### src/rtl/bus_dev_port.sv
// Per-slot bus endpoint: a TX FIFO feeding the arbiter, and an RX FIFO that keeps only
// packets addressed to this port or to the broadcast address.
module bus_dev_port #(
    parameter int unsigned pckg_sz   = 16,
    parameter int unsigned depth     = 8,
    parameter logic [7:0]  id        = 8'h00,
    parameter logic [7:0]  broadcast = 8'hFF,
    localparam int unsigned CW       = $clog2(depth + 1)
) (
    input  logic               clk,
    input  logic               reset,
    input  logic               wr_en,
    input  logic [pckg_sz-1:0] wr_data,
    output logic               tx_full,
    output logic [CW-1:0]      tx_count,
    output logic               tx_ovf,
    output logic               pndng,
    output logic [pckg_sz-1:0] D_pop,
    input  logic               pop,
    output logic               pop_err,
    input  logic               push,
    input  logic [pckg_sz-1:0] D_push,
    output logic               rx_valid,
    output logic [pckg_sz-1:0] rd_data,
    input  logic               rd_en,
    output logic [CW-1:0]      rx_count,
    output logic [7:0]         rx_drop_cnt
);
    localparam int unsigned AW = $clog2(depth);

    logic [pckg_sz-1:0] r_tx_mem [depth];
    logic [AW-1:0]      r_tx_head;
    logic [AW-1:0]      r_tx_tail;
    logic [CW-1:0]      r_tx_count;
    logic               r_tx_ovf;
    logic               r_pop_err;

    logic [pckg_sz-1:0] r_rx_mem [depth];
    logic [AW-1:0]      r_rx_head;
    logic [AW-1:0]      r_rx_tail;
    logic [CW-1:0]      r_rx_count;
    logic [7:0]         r_rx_drop;

    logic w_tx_empty, w_tx_full, w_tx_pop, w_tx_wr;
    logic w_rx_empty, w_rx_full, w_rx_hit, w_rx_rd, w_rx_wr, w_rx_drop;
    logic [7:0] w_dest;

    // A full FIFO still accepts a write when the head is leaving in the same cycle.
    assign w_tx_empty = (r_tx_count == '0);
    assign w_tx_full  = (r_tx_count == CW'(depth));
    assign w_tx_pop   = pop && !w_tx_empty;
    assign w_tx_wr    = wr_en && (!w_tx_full || w_tx_pop);

    assign w_dest     = D_push[pckg_sz-1 -: 8];
    assign w_rx_empty = (r_rx_count == '0);
    assign w_rx_full  = (r_rx_count == CW'(depth));
    assign w_rx_hit   = push && ((w_dest == id) || (w_dest == broadcast));
    assign w_rx_rd    = rd_en && !w_rx_empty;
    assign w_rx_wr    = w_rx_hit && (!w_rx_full || w_rx_rd);
    assign w_rx_drop  = w_rx_hit && !w_rx_wr;

    always_ff @(posedge clk or negedge reset) begin
        if (!reset) begin
            r_tx_head  <= '0;
            r_tx_tail  <= '0;
            r_tx_count <= '0;
            r_tx_ovf   <= 1'b0;
            r_pop_err  <= 1'b0;
        end else begin
            if (w_tx_pop) r_tx_head <= r_tx_head + AW'(1);
            if (w_tx_wr)  r_tx_tail <= r_tx_tail + AW'(1);
            r_tx_count <= r_tx_count + CW'(w_tx_wr) - CW'(w_tx_pop);
            r_tx_ovf   <= wr_en && w_tx_full && !pop;
            r_pop_err  <= pop && w_tx_empty;
        end
    end

    always_ff @(posedge clk or negedge reset) begin
        if (!reset) begin
            r_rx_head  <= '0;
            r_rx_tail  <= '0;
            r_rx_count <= '0;
            r_rx_drop  <= '0;
        end else begin
            if (w_rx_rd) r_rx_head <= r_rx_head + AW'(1);
            if (w_rx_wr) r_rx_tail <= r_rx_tail + AW'(1);
            r_rx_count <= r_rx_count + CW'(w_rx_wr) - CW'(w_rx_rd);
            if (w_rx_drop && (r_rx_drop != 8'hFF)) r_rx_drop <= r_rx_drop + 8'd1;
        end
    end

    // Storage arrays are not reset; only the pointers define valid contents.
    always_ff @(posedge clk) begin
        if (w_tx_wr) r_tx_mem[r_tx_tail] <= wr_data;
        if (w_rx_wr) r_rx_mem[r_rx_tail] <= D_push;
    end

    assign tx_full     = w_tx_full;
    assign tx_count    = r_tx_count;
    assign tx_ovf      = r_tx_ovf;
    assign pop_err     = r_pop_err;
    assign pndng       = !w_tx_empty;
    assign D_pop       = w_tx_empty ? '0 : r_tx_mem[r_tx_head];

    assign rx_valid    = !w_rx_empty;
    assign rd_data     = w_rx_empty ? '0 : r_rx_mem[r_rx_head];
    assign rx_count    = r_rx_count;
    assign rx_drop_cnt = r_rx_drop;

endmodule

### config.mk
export PLATFORM = asap7
export DESIGN_NAME = bus_dev_port
export DESIGN_NICKNAME = d
export VERILOG_FILES = /design/src/rtl/bus_dev_port.sv
export SDC_FILE = /design/constraint.sdc
export NUM_CORES = 1
export LEC_CHECK = 0
export BUFFER_PORTS_ARGS = -buffer_cell BUFx2_ASAP7_75t_R
export CORE_MARGIN = 1.5
export CORE_UTILIZATION = 30
export CORNER = TC
export DETAILED_ROUTE_END_ITERATION = 10
export GPL_TIMING_DRIVEN = 1
export PLACE_DENSITY = 0.52
export SLEW_MARGIN = 20
export SYNTH_ARGS = -nofsm -noshare
export SYNTH_HDL_FRONTEND = slang
export SYNTH_SLANG_ARGS = --single-unit
### constraint.sdc
# times in ps, capacitances in fF
create_clock -name clk -period 920 [get_ports clk]
set_input_delay 184 -clock clk [delete_from_list [all_inputs] [get_ports clk]]
set_output_delay 184 -clock clk [all_outputs]
set_load 2 [all_outputs]
==> report_table.html, run 1 <==
<table>
<tr><th>Metric</th><th>Value</th></tr>
<tr><th colspan="2">Run status</th></tr>
<tr><td>Status</td><td>finished, final reports clean</td></tr>
<tr><th colspan="2">Critical path</th></tr>
<tr><td>Worst Reg-to-Reg Cells</td><td>6</td></tr>
<tr><td>CP bufs+invs</td><td>2</td></tr>
<tr><td>Category of the critical setup timing path</td><td>reg2out</td></tr>
<tr><td>Endpoint kind of the worst setup timing path</td><td>output port</td></tr>
<tr><td>Data arrival time of the critical path</td><td>555 ps</td></tr>
<tr><td>WP data required</td><td>736 ps</td></tr>
<tr><td>Worst path top cell family by delay</td><td>buffers and inverters</td></tr>
<tr><td>Highest fanout seen on the critical path</td><td>34</td></tr>
<tr><td>Critical R2R Capture</td><td>r_rx_mem[4][4]</td></tr>
<tr><td>Beginning of the critical path</td><td>r_tx_head[1]</td></tr>
<tr><td>Launching element type of the critical path</td><td>register</td></tr>
<tr><td>Max incr delay on CP</td><td>147 ps</td></tr>
<tr><td>Worst-path cell with the longest stage delay</td><td>DFFASRHQNx1_ASAP7_75t_R</td></tr>
<tr><td>Critical path endpoint</td><td>D_pop[6]</td></tr>
<tr><td>Worst-path cell chain</td><td>INVx1, OA211x2, OR3x1, AND3x1, BUFx2</td></tr>
<tr><td>Critical register-to-register path startpoint</td><td>rx_count[3]</td></tr>
<tr><td>Setup slack of the most critical reg-to-reg path</td><td>485 ps</td></tr>
<tr><td>Critical path depth in cells</td><td>5</td></tr>
<tr><th colspan="2">Final layout</th></tr>
<tr><td>Fraction of layout cells with a size suffix above 1</td><td>28.2%</td></tr>
<tr><td>Nets</td><td>1604</td></tr>
<tr><td>Final cell area excluding filler cells</td><td>211 um2</td></tr>
<tr><td>Layout Utilization</td><td>32.6%</td></tr>
<tr><td>Fill count</td><td>3051</td></tr>
<tr><td>Antenna diode count</td><td>0</td></tr>
<tr><td>Relative area change from synthesis to final layout</td><td>7.76%</td></tr>
<tr><th colspan="2">Floorplanning</th></tr>
<tr><td>Effective utilization at floorplan</td><td>30.3%</td></tr>
<tr><td>Core box area</td><td>648 um2</td></tr>
<tr><td>Vertical die dimension</td><td>28.6 um</td></tr>
<tr><td>Boundary pin count</td><td>91</td></tr>
<tr><td>Row cnt</td><td>94</td></tr>
<tr><td>Chip Width</td><td>28.6 um</td></tr>
<tr><td>DIE AREA</td><td>816 um2</td></tr>
<tr><th colspan="2">Route</th></tr>
<tr><td>Remaining DRCs</td><td>0</td></tr>
<tr><td>Routed len/inst</td><td>2.37 um</td></tr>
<tr><td>Remaining number of nets flagged by the antenna check after routing</td><td>0</td></tr>
<tr><td>Total Wirelength</td><td>4290 um</td></tr>
<tr><td>Vias</td><td>13.0k</td></tr>
<tr><td>Initial DRC count</td><td>299</td></tr>
<tr><td>Detailed-router iteration count before antenna repair</td><td>4</td></tr>
<tr><td>Via density</td><td>7.18</td></tr>
<tr><th colspan="2">CTS</th></tr>
<tr><td>Clock latency at the later pin of the worst-skew pair</td><td>88 ps</td></tr>
<tr><td>CTS tree</td><td>built</td></tr>
<tr><td>Clock tree buffer depth</td><td>3</td></tr>
<tr><td>Total setup buffers inserted after CTS</td><td>0</td></tr>
<tr><td>Number of hold buffers added after CTS</td><td>0</td></tr>
<tr><td>TritonCTS Buffers</td><td>19</td></tr>
<tr><td>Count of cells resized by post-cts repair</td><td>0</td></tr>
<tr><td>Clk slew on worst S/H paths</td><td>16 ps</td></tr>
<tr><td>Sinks on the clock net</td><td>286</td></tr>
<tr><td>Clk root buf</td><td>BUFx8_ASAP7_75t_R</td></tr>
<tr><td>CTS H-tree lvls</td><td>1</td></tr>
<tr><th colspan="2">Pwr</th></tr>
<tr><td>Share of total power consumed by net switching</td><td>34.5%</td></tr>
<tr><td>Proportion of power drawn by combinational gates</td><td>44.3%</td></tr>
<tr><td>Clock network fraction of total power</td><td>17.6%</td></tr>
<tr><td>Sw power</td><td>0.576 mW</td></tr>
<tr><td>Design internal power</td><td>1.09 mW</td></tr>
<tr><td>Power density normalized to cell area</td><td>7880 nW/um2</td></tr>
<tr><td>Leakage power total</td><td>178 nW</td></tr>
<tr><td>Worst vdd rail ir drop</td><td>0.00229 V</td></tr>
<tr><td>Sequential Power Share</td><td>38.1%</td></tr>
<tr><th colspan="2">Placed design</th></tr>
<tr><td>Post-detailed-placement cell area</td><td>204 um2</td></tr>
<tr><td>Worst setup timing slack at the placement stage</td><td>273 ps</td></tr>
<tr><td>Post-DP HPWL</td><td>2790 um</td></tr>
<tr><td>I/O Buffers</td><td>90</td></tr>
<tr><td>Final weighted congestion in routability-driven placement</td><td>0.534</td></tr>
<tr><th colspan="2">STA</th></tr>
<tr><td>Max Fclk</td><td>1.35 GHz</td></tr>
<tr><td>Setup repair after global routing missed its margin</td><td>no</td></tr>
<tr><td>Final critical-path share of the clock period</td><td>80.4%</td></tr>
<tr><td>Post-Route Setup TNS</td><td>0 ps</td></tr>
<tr><td>Post-layout min period</td><td>739 ps</td></tr>
<tr><td>Setup WS post-layout</td><td>181 ps</td></tr>
<tr><td>Post-Route Hold Slack</td><td>52.0 ps</td></tr>
<tr><td>Final setup violation count</td><td>0</td></tr>
<tr><td>Relative max-transition margin</td><td>28.1%</td></tr>
<tr><td>Worst Tran Pin Value</td><td>230 ps</td></tr>
<tr><td>Setup clock skew after layout</td><td>10.3 ps</td></tr>
<tr><td>Number of endpoints with negative hold slack in the final report</td><td>0</td></tr>
<tr><td>Slew Viols, Final</td><td>0</td></tr>
<tr><th colspan="2">Job</th></tr>
<tr><td>MaxCap Viol Count</td><td>0</td></tr>
<tr><th colspan="2">Synthesis</th></tr>
<tr><td>Sequential-to-total area share from yosys stat</td><td>43.9%</td></tr>
<tr><td>Post-synth top area share</td><td>38.1%</td></tr>
<tr><td>Async S/R FF share, synth</td><td>10.5%</td></tr>
<tr><td>Main synth FF type</td><td>DFFHQNx1_ASAP7_75t_R</td></tr>
<tr><td>Flop and latch count out of synthesis</td><td>286</td></tr>
<tr><td>Mean cell area of the mapped netlist</td><td>0.129 um2</td></tr>
<tr><td>Area contributors post-synth</td><td>DFFHQNx1_ASAP7_75t_R (38%), NAND2x1_ASAP7_75t_R (9.5%), OA211x2_ASAP7_75t_R (8.0%)</td></tr>
<tr><td>Cell with the most instances after synthesis</td><td>DFFHQNx1_ASAP7_75t_R</td></tr>
<tr><td>Synth warnings</td><td>1</td></tr>
<tr><td>Synth Cell Area</td><td>196 um2</td></tr>
<tr><td>Ranking of synthesized cells by instance count</td><td>DFFHQNx1_ASAP7_75t_R (256), NAND2x1_ASAP7_75t_R (212), INVx1_ASAP7_75t_R (173), AO21x1_ASAP7_75t_R (166), OA211x2_ASAP7_75t_R (134)</td></tr>
<tr><td>Number of library cell types mapped by synthesis</td><td>37</td></tr>
<tr><td>Most area-hungry cell type in the Yosys netlist</td><td>DFFHQNx1_ASAP7_75t_R</td></tr>
<tr><td>Synthesized instance count</td><td>1520</td></tr>
<tr><th colspan="2">Global routing</th></tr>
<tr><td>Vias in the first global route</td><td>11.6k</td></tr>
<tr><td>Global Route Usage Sum</td><td>6.11%</td></tr>
<tr><td>Leftover overflow at the end of global routing</td><td>0</td></tr>
<tr><td>Maximum number of pins on one net before global-route repair</td><td>130</td></tr>
<tr><td>First-pass GRT wire length</td><td>6500 um</td></tr>
<tr><th colspan="2">Min path</th></tr>
<tr><td>Classification of the worst-slack hold path</td><td>reg2reg</td></tr>
</table>
-- kinds of logic after synthesis --
group | count (synthesis) | share of synthesized area, %
compound gates | 469 | 24.9
xor+xnor | 20 | 1.64
fa+ha+maj | 2 | 0.208
buf+inv | 281 | 8.04
flops | 286 | 43.9
other cells | 1 | 0.0223
simple gates | 461 | 21.3
-- flip-flops by register name (all words and copies together), names as in the netlist --
register,count
r_tx_head,3
rx_count,4
rx_drop_cnt,8
r_rx_mem,128
r_tx_mem,128
pop_err,1
r_tx_tail,3
r_rx_tail,3
r_rx_head,3
tx_count,4
tx_ovf,1
-- layer usage --
| metal | GRT usage (%) | up-vias | routed length [um] |
|---|---|---|---|
| M1 | - | 5108 | - |
| M2 | 15.2 | 7277 | 1900 |
| M3 | 12.0 | 540 | 2000 |
| M4 | 1.38 | 92 | 286 |
| M5 | 1.12 | 0 | 110 |
| M6 | 0 | 0 | 0 |
| M7 | 0 | - | 0 |
-- power groups by stage --
stage	sequential (mW)	clock, mW	combinational, mW
final	0.635	0.294	0.738
after global routing	0.641	0.310	0.776
after CTS	0.636	0.299	0.742
after detailed placement	0.647	0	0.738
after global placement	0.646	0	0.737
after floorplan	0.621	0	0.636
-- area by class of cell --
class	count	area, um2	share of cell area, %
Inverter	173	7.57	3.58
Tie cell	30	1.31	0.621
Multi-Input combinational cell	952	94.3	44.6
Clock buffer	30	6.94	3.28
Timing Repair Buffer	102	7.79	3.68
Clock inverter	3	0.554	0.262
Tap cell	236	6.88	3.26
Sequential cell	286	86.0	40.7
-- through the flow --
| step | instances | power, mW |
|---|---|---|
| floorplan | 1549 | 1.26 |
| global placement | 1779 | 1.38 |
| detailed placement | 1779 | 1.39 |
| CTS | 1812 | 1.68 |
| global route | 1812 | 1.73 |
| finish | 1812 | 1.67 |
-- how the worst min path moves through the flow --
stage                     slack, ps  depth (start not counted)              end            start
after CTS                        52                          1  r_rx_mem[7][12]  r_rx_mem[7][12]
after detailed placement         52                          1  r_rx_mem[7][12]  r_rx_mem[7][12]
after global placement           52                          1  r_rx_mem[7][12]  r_rx_mem[7][12]
final                            52                          1  r_rx_mem[7][15]  r_rx_mem[7][15]
after global routing             54                          1  r_rx_mem[7][10]  r_rx_mem[7][10]
after floorplan                  51                          1  r_rx_mem[7][10]  r_rx_mem[7][10]
-- cell usage in the layout (no fill, tap or decap), types with 4 or more instances in the layout --
cell type / instances
AND2x2_ASAP7_75t_R: 8
AND3x1_ASAP7_75t_R: 49
AND4x1_ASAP7_75t_R: 5
AO211x2_ASAP7_75t_R: 6
AO21x1_ASAP7_75t_R: 166
BUFx10_ASAP7_75t_R: 4
BUFx16f_ASAP7_75t_R: 16
BUFx2_ASAP7_75t_R: 96
BUFx3_ASAP7_75t_R: 10
DFFASRHQNx1_ASAP7_75t_R: 30
DFFHQNx1_ASAP7_75t_R: 256
INVx1_ASAP7_75t_R: 173
NAND2x1_ASAP7_75t_R: 212
NAND2x2_ASAP7_75t_R: 4
NOR2x1_ASAP7_75t_R: 95
OA211x2_ASAP7_75t_R: 134
OA21x2_ASAP7_75t_R: 115
OAI21x1_ASAP7_75t_R: 43
OR2x2_ASAP7_75t_R: 9
OR3x1_ASAP7_75t_R: 55
OR4x1_ASAP7_75t_R: 9
TIEHIx1_ASAP7_75t_R: 30
XNOR2x2_ASAP7_75t_R: 19
Power figures use the tool's default switching activity.
==> inputs of run 2 (changes only) <==
Clock period 920 ps to 700 ps, I/O delays scaled along.
==> report_table.html, run 2 (synthesis results as in run 1) <==
<table>
<tr><th>Metric</th><th>Value</th></tr>
<tr><th colspan="2">Run status</th></tr>
<tr><td>Status</td><td>finished, final reports clean</td></tr>
<tr><th colspan="2">Placed design</th></tr>
<tr><td>Post-DP HPWL</td><td>2790 um (about the same)</td></tr>
<tr><td>Post-detailed-placement cell area</td><td>204 um2 (about the same)</td></tr>
<tr><td>I/O Buffers</td><td>90 (unchanged)</td></tr>
<tr><td>Placed cell count</td><td>1781 (+0.11%)</td></tr>
<tr><td>Worst setup timing slack at the placement stage</td><td>186 ps (-86.7 ps)</td></tr>
<tr><td>Final weighted congestion in routability-driven placement</td><td>0.542 (+1.6%)</td></tr>
<tr><th colspan="2">Final layout</th></tr>
<tr><td>Fill count</td><td>3069 (+0.59%)</td></tr>
<tr><td>Leading cell type in the layout, fill and taps excluded</td><td>DFFHQNx1_ASAP7_75t_R</td></tr>
<tr><td>Relative area change from synthesis to final layout</td><td>8.28%</td></tr>
<tr><td>Commonest cells after routing, fill and taps aside</td><td>DFFHQNx1_ASAP7_75t_R (256), NAND2x1_ASAP7_75t_R (212), INVx1_ASAP7_75t_R (173)</td></tr>
<tr><td>Antenna diode count</td><td>0 (unchanged)</td></tr>
<tr><td>Fraction of layout cells with a size suffix above 1</td><td>28.4% (+0.14 points)</td></tr>
<tr><td>Nets</td><td>1607 (+0.19%)</td></tr>
<tr><td>Non-filler cells, final</td><td>1815 (+0.17%)</td></tr>
<tr><td>Layout Utilization</td><td>32.8% (+0.16 points)</td></tr>
<tr><td>Final cell area excluding filler cells</td><td>212 um2 (+0.48%)</td></tr>
<tr><th colspan="2">CTS</th></tr>
<tr><td>CTS tree</td><td>built</td></tr>
<tr><td>Clock latency at the later pin of the worst-skew pair</td><td>89 ps (about the same)</td></tr>
<tr><td>Count of cells resized by post-cts repair</td><td>0 (unchanged)</td></tr>
<tr><td>Total setup buffers inserted after CTS</td><td>0 (unchanged)</td></tr>
<tr><td>Clk root buf</td><td>BUFx8_ASAP7_75t_R</td></tr>
<tr><td>Clk slew on worst S/H paths</td><td>17 ps (about the same)</td></tr>
<tr><td>TritonCTS Buffers</td><td>18 (-1)</td></tr>
<tr><td>Number of hold buffers added after CTS</td><td>0 (unchanged)</td></tr>
<tr><td>Clock tree buffer depth</td><td>3 (unchanged)</td></tr>
<tr><td>Sinks on the clock net</td><td>286 (unchanged)</td></tr>
<tr><td>CTS H-tree lvls</td><td>1 (unchanged)</td></tr>
<tr><th colspan="2">Route</th></tr>
<tr><td>Initial DRC count</td><td>242 (-19%)</td></tr>
<tr><td>Top layer reached by signal wires</td><td>M5</td></tr>
<tr><td>Remaining DRCs</td><td>0 (unchanged)</td></tr>
<tr><td>M4 wire len</td><td>245 um (-14%)</td></tr>
<tr><td>WL M2</td><td>1880 um (-1.1%)</td></tr>
<tr><td>M3 wire length</td><td>2040 um (+1.8%)</td></tr>
<tr><td>Detailed-router iteration count before antenna repair</td><td>4 (unchanged)</td></tr>
<tr><td>Vias</td><td>13.0k (-0.20%)</td></tr>
<tr><td>Total Wirelength</td><td>4290 um (about the same)</td></tr>
<tr><td>Routed len/inst</td><td>2.36 um (-0.26%)</td></tr>
<tr><td>Remaining number of nets flagged by the antenna check after routing</td><td>0 (unchanged)</td></tr>
<tr><td>Via density</td><td>7.16 (-0.36%)</td></tr>
<tr><th colspan="2">Min path</th></tr>
<tr><td>Number of instances on the worst hold path</td><td>1 (unchanged)</td></tr>
<tr><td>Classification of the worst-slack hold path</td><td>reg2reg</td></tr>
<tr><th colspan="2">STA</th></tr>
<tr><td>Final setup violation count</td><td>0 (unchanged)</td></tr>
<tr><td>Post-Route Hold Slack</td><td>51.8 ps (-0.215 ps)</td></tr>
<tr><td>Final critical-path share of the clock period</td><td>86.4%</td></tr>
<tr><td>Setup clock skew after layout</td><td>9.55 ps (-0.716 ps)</td></tr>
<tr><td>Slew Viols, Final</td><td>0 (unchanged)</td></tr>
<tr><td>Setup WS post-layout</td><td>95.3 ps (-85.3 ps)</td></tr>
<tr><td>Post-Route Setup TNS</td><td>0 ps (unchanged)</td></tr>
<tr><td>Max Fclk</td><td>1.65 GHz</td></tr>
<tr><td>Setup repair after global routing missed its margin</td><td>no</td></tr>
<tr><td>Number of endpoints with negative hold slack in the final report</td><td>0 (unchanged)</td></tr>
<tr><td>Post-layout min period</td><td>605 ps</td></tr>
<tr><td>Worst Tran Pin Value</td><td>276 ps (+46.1 ps)</td></tr>
<tr><td>Relative max-transition margin</td><td>13.6% (-14 points)</td></tr>
<tr><th colspan="2">Pwr</th></tr>
<tr><td>Clock network fraction of total power</td><td>17.6% (about the same)</td></tr>
<tr><td>Proportion of power drawn by combinational gates</td><td>45.1% (+0.8 points)</td></tr>
<tr><td>Worst vdd rail ir drop</td><td>0.00244 V (+6.5%)</td></tr>
<tr><td>Sw power</td><td>0.756 mW (+31%)</td></tr>
<tr><td>Overall power of the completed layout</td><td>2.20 mW (+32%)</td></tr>
<tr><td>Sequential Power Share</td><td>37.3% (-0.8 points)</td></tr>
<tr><td>Leakage power total</td><td>180 nW (+0.91%)</td></tr>
<tr><td>Share of total power consumed by net switching</td><td>34.4% (-0.17 points)</td></tr>
<tr><td>Design internal power</td><td>1.44 mW (+32%)</td></tr>
<tr><td>Power density normalized to cell area</td><td>10400 nW/um2 (+31%)</td></tr>
<tr><th colspan="2">Floorplanning</th></tr>
<tr><td>Row cnt</td><td>94 (unchanged)</td></tr>
<tr><td>Effective utilization at floorplan</td><td>30.3% (unchanged)</td></tr>
<tr><td>Chip Width</td><td>28.6 um (unchanged)</td></tr>
<tr><td>DIE AREA</td><td>816 um2 (unchanged)</td></tr>
<tr><td>Vertical die dimension</td><td>28.6 um (unchanged)</td></tr>
<tr><td>Core box area</td><td>648 um2 (unchanged)</td></tr>
<tr><td>Boundary pin count</td><td>91 (unchanged)</td></tr>
<tr><th colspan="2">Critical path</th></tr>
<tr><td>Category of the critical setup timing path</td><td>reg2out</td></tr>
<tr><td>WP data required</td><td>560 ps (-176 ps)</td></tr>
<tr><td>Data arrival time of the critical path</td><td>465 ps (-91 ps)</td></tr>
<tr><td>Launching element type of the critical path</td><td>register</td></tr>
<tr><td>Endpoint kind of the worst setup timing path</td><td>output port</td></tr>
<tr><td>Highest fanout seen on the critical path</td><td>34 (unchanged)</td></tr>
<tr><td>Worst Reg-to-Reg Cells</td><td>5 (-1)</td></tr>
<tr><td>Setup slack of the most critical reg-to-reg path</td><td>289 ps (-197 ps)</td></tr>
<tr><th colspan="2">Global routing</th></tr>
<tr><td>Maximum number of pins on one net before global-route repair</td><td>130 (unchanged)</td></tr>
<tr><td>Global Route Usage Sum</td><td>6.11% (about the same)</td></tr>
<tr><td>Vias in the first global route</td><td>11.7k (+0.34%)</td></tr>
<tr><td>First-pass GRT wire length</td><td>6510 um (+0.11%)</td></tr>
<tr><td>Leftover overflow at the end of global routing</td><td>0 (unchanged)</td></tr>
<tr><th colspan="2">Job</th></tr>
<tr><td>MaxCap Viol Count</td><td>0 (unchanged)</td></tr>
</table>
-- run 2: cell types whose count changed in the layout (fill, tap and decap cells not counted), moves of 2 or more --
cell                previous run  this run
BUFx2_ASAP7_75t_R             96        91
BUFx10_ASAP7_75t_R             4         1
BUFx24_ASAP7_75t_R             0         3
INVx3_ASAP7_75t_R              2         5
BUFx3_ASAP7_75t_R             10        12
BUFx4f_ASAP7_75t_R             1         3
-- run 2: final timing paths --
kind	end	start
max in group asynchronous	r_rx_tail[0]	reset
min in group asynchronous	rx_drop_cnt[1]	reset
max reg2reg	r_rx_mem[3][8]	rx_count[3]
min	r_rx_mem[7][13]	r_rx_mem[7][13]
min reg2reg	r_rx_mem[7][13]	r_rx_mem[7][13]
max	D_pop[12]	r_tx_head[1]
-- run 2: power groups by stage --
stage          logic [mW]  registers [mW]  clock network (mW)
3_5_place_dp        0.985           0.837                   0
6_report            0.992           0.820               0.387
3_3_place_gp        0.986           0.837                   0
4_1_cts             0.989           0.822               0.392
5_1_grt              1.05           0.829               0.406
2_1_floorplan       0.837           0.816                   0
-- run 2: layer usage --
metal  vias up  track usage [%]
M3         475             12.3
M2        7319             14.9
M6           0                0
M1        5114                -
M4          83             1.14
M7           -                0
M5           0             1.29
-- run 2: layout make-up --
cell class | instances | area [um2] | area share [%]
Clock buffer | 25 | 6.72 | 3.17
Clock inverter | 7 | 0.787 | 0.371
Inverter | 173 | 7.57 | 3.56
Multi-Input combinational cell | 952 | 94.3 | 44.4
Sequential cell | 286 | 86.0 | 40.5
Tap cell | 236 | 6.88 | 3.24
Tie cell | 30 | 1.31 | 0.618
Timing Repair Buffer | 106 | 8.78 | 4.13
-- run 2: worst max-delay path, stage by stage (launching register included) --
cell and delay [ps]:
DFFASRHQNx1_ASAP7_75t_R 54, BUFx3_ASAP7_75t_R 48, INVx1_ASAP7_75t_R 100, OA211x2_ASAP7_75t_R 85, OR3x1_ASAP7_75t_R 30, AND3x1_ASAP7_75t_R 23
BUFx2_ASAP7_75t_R 26
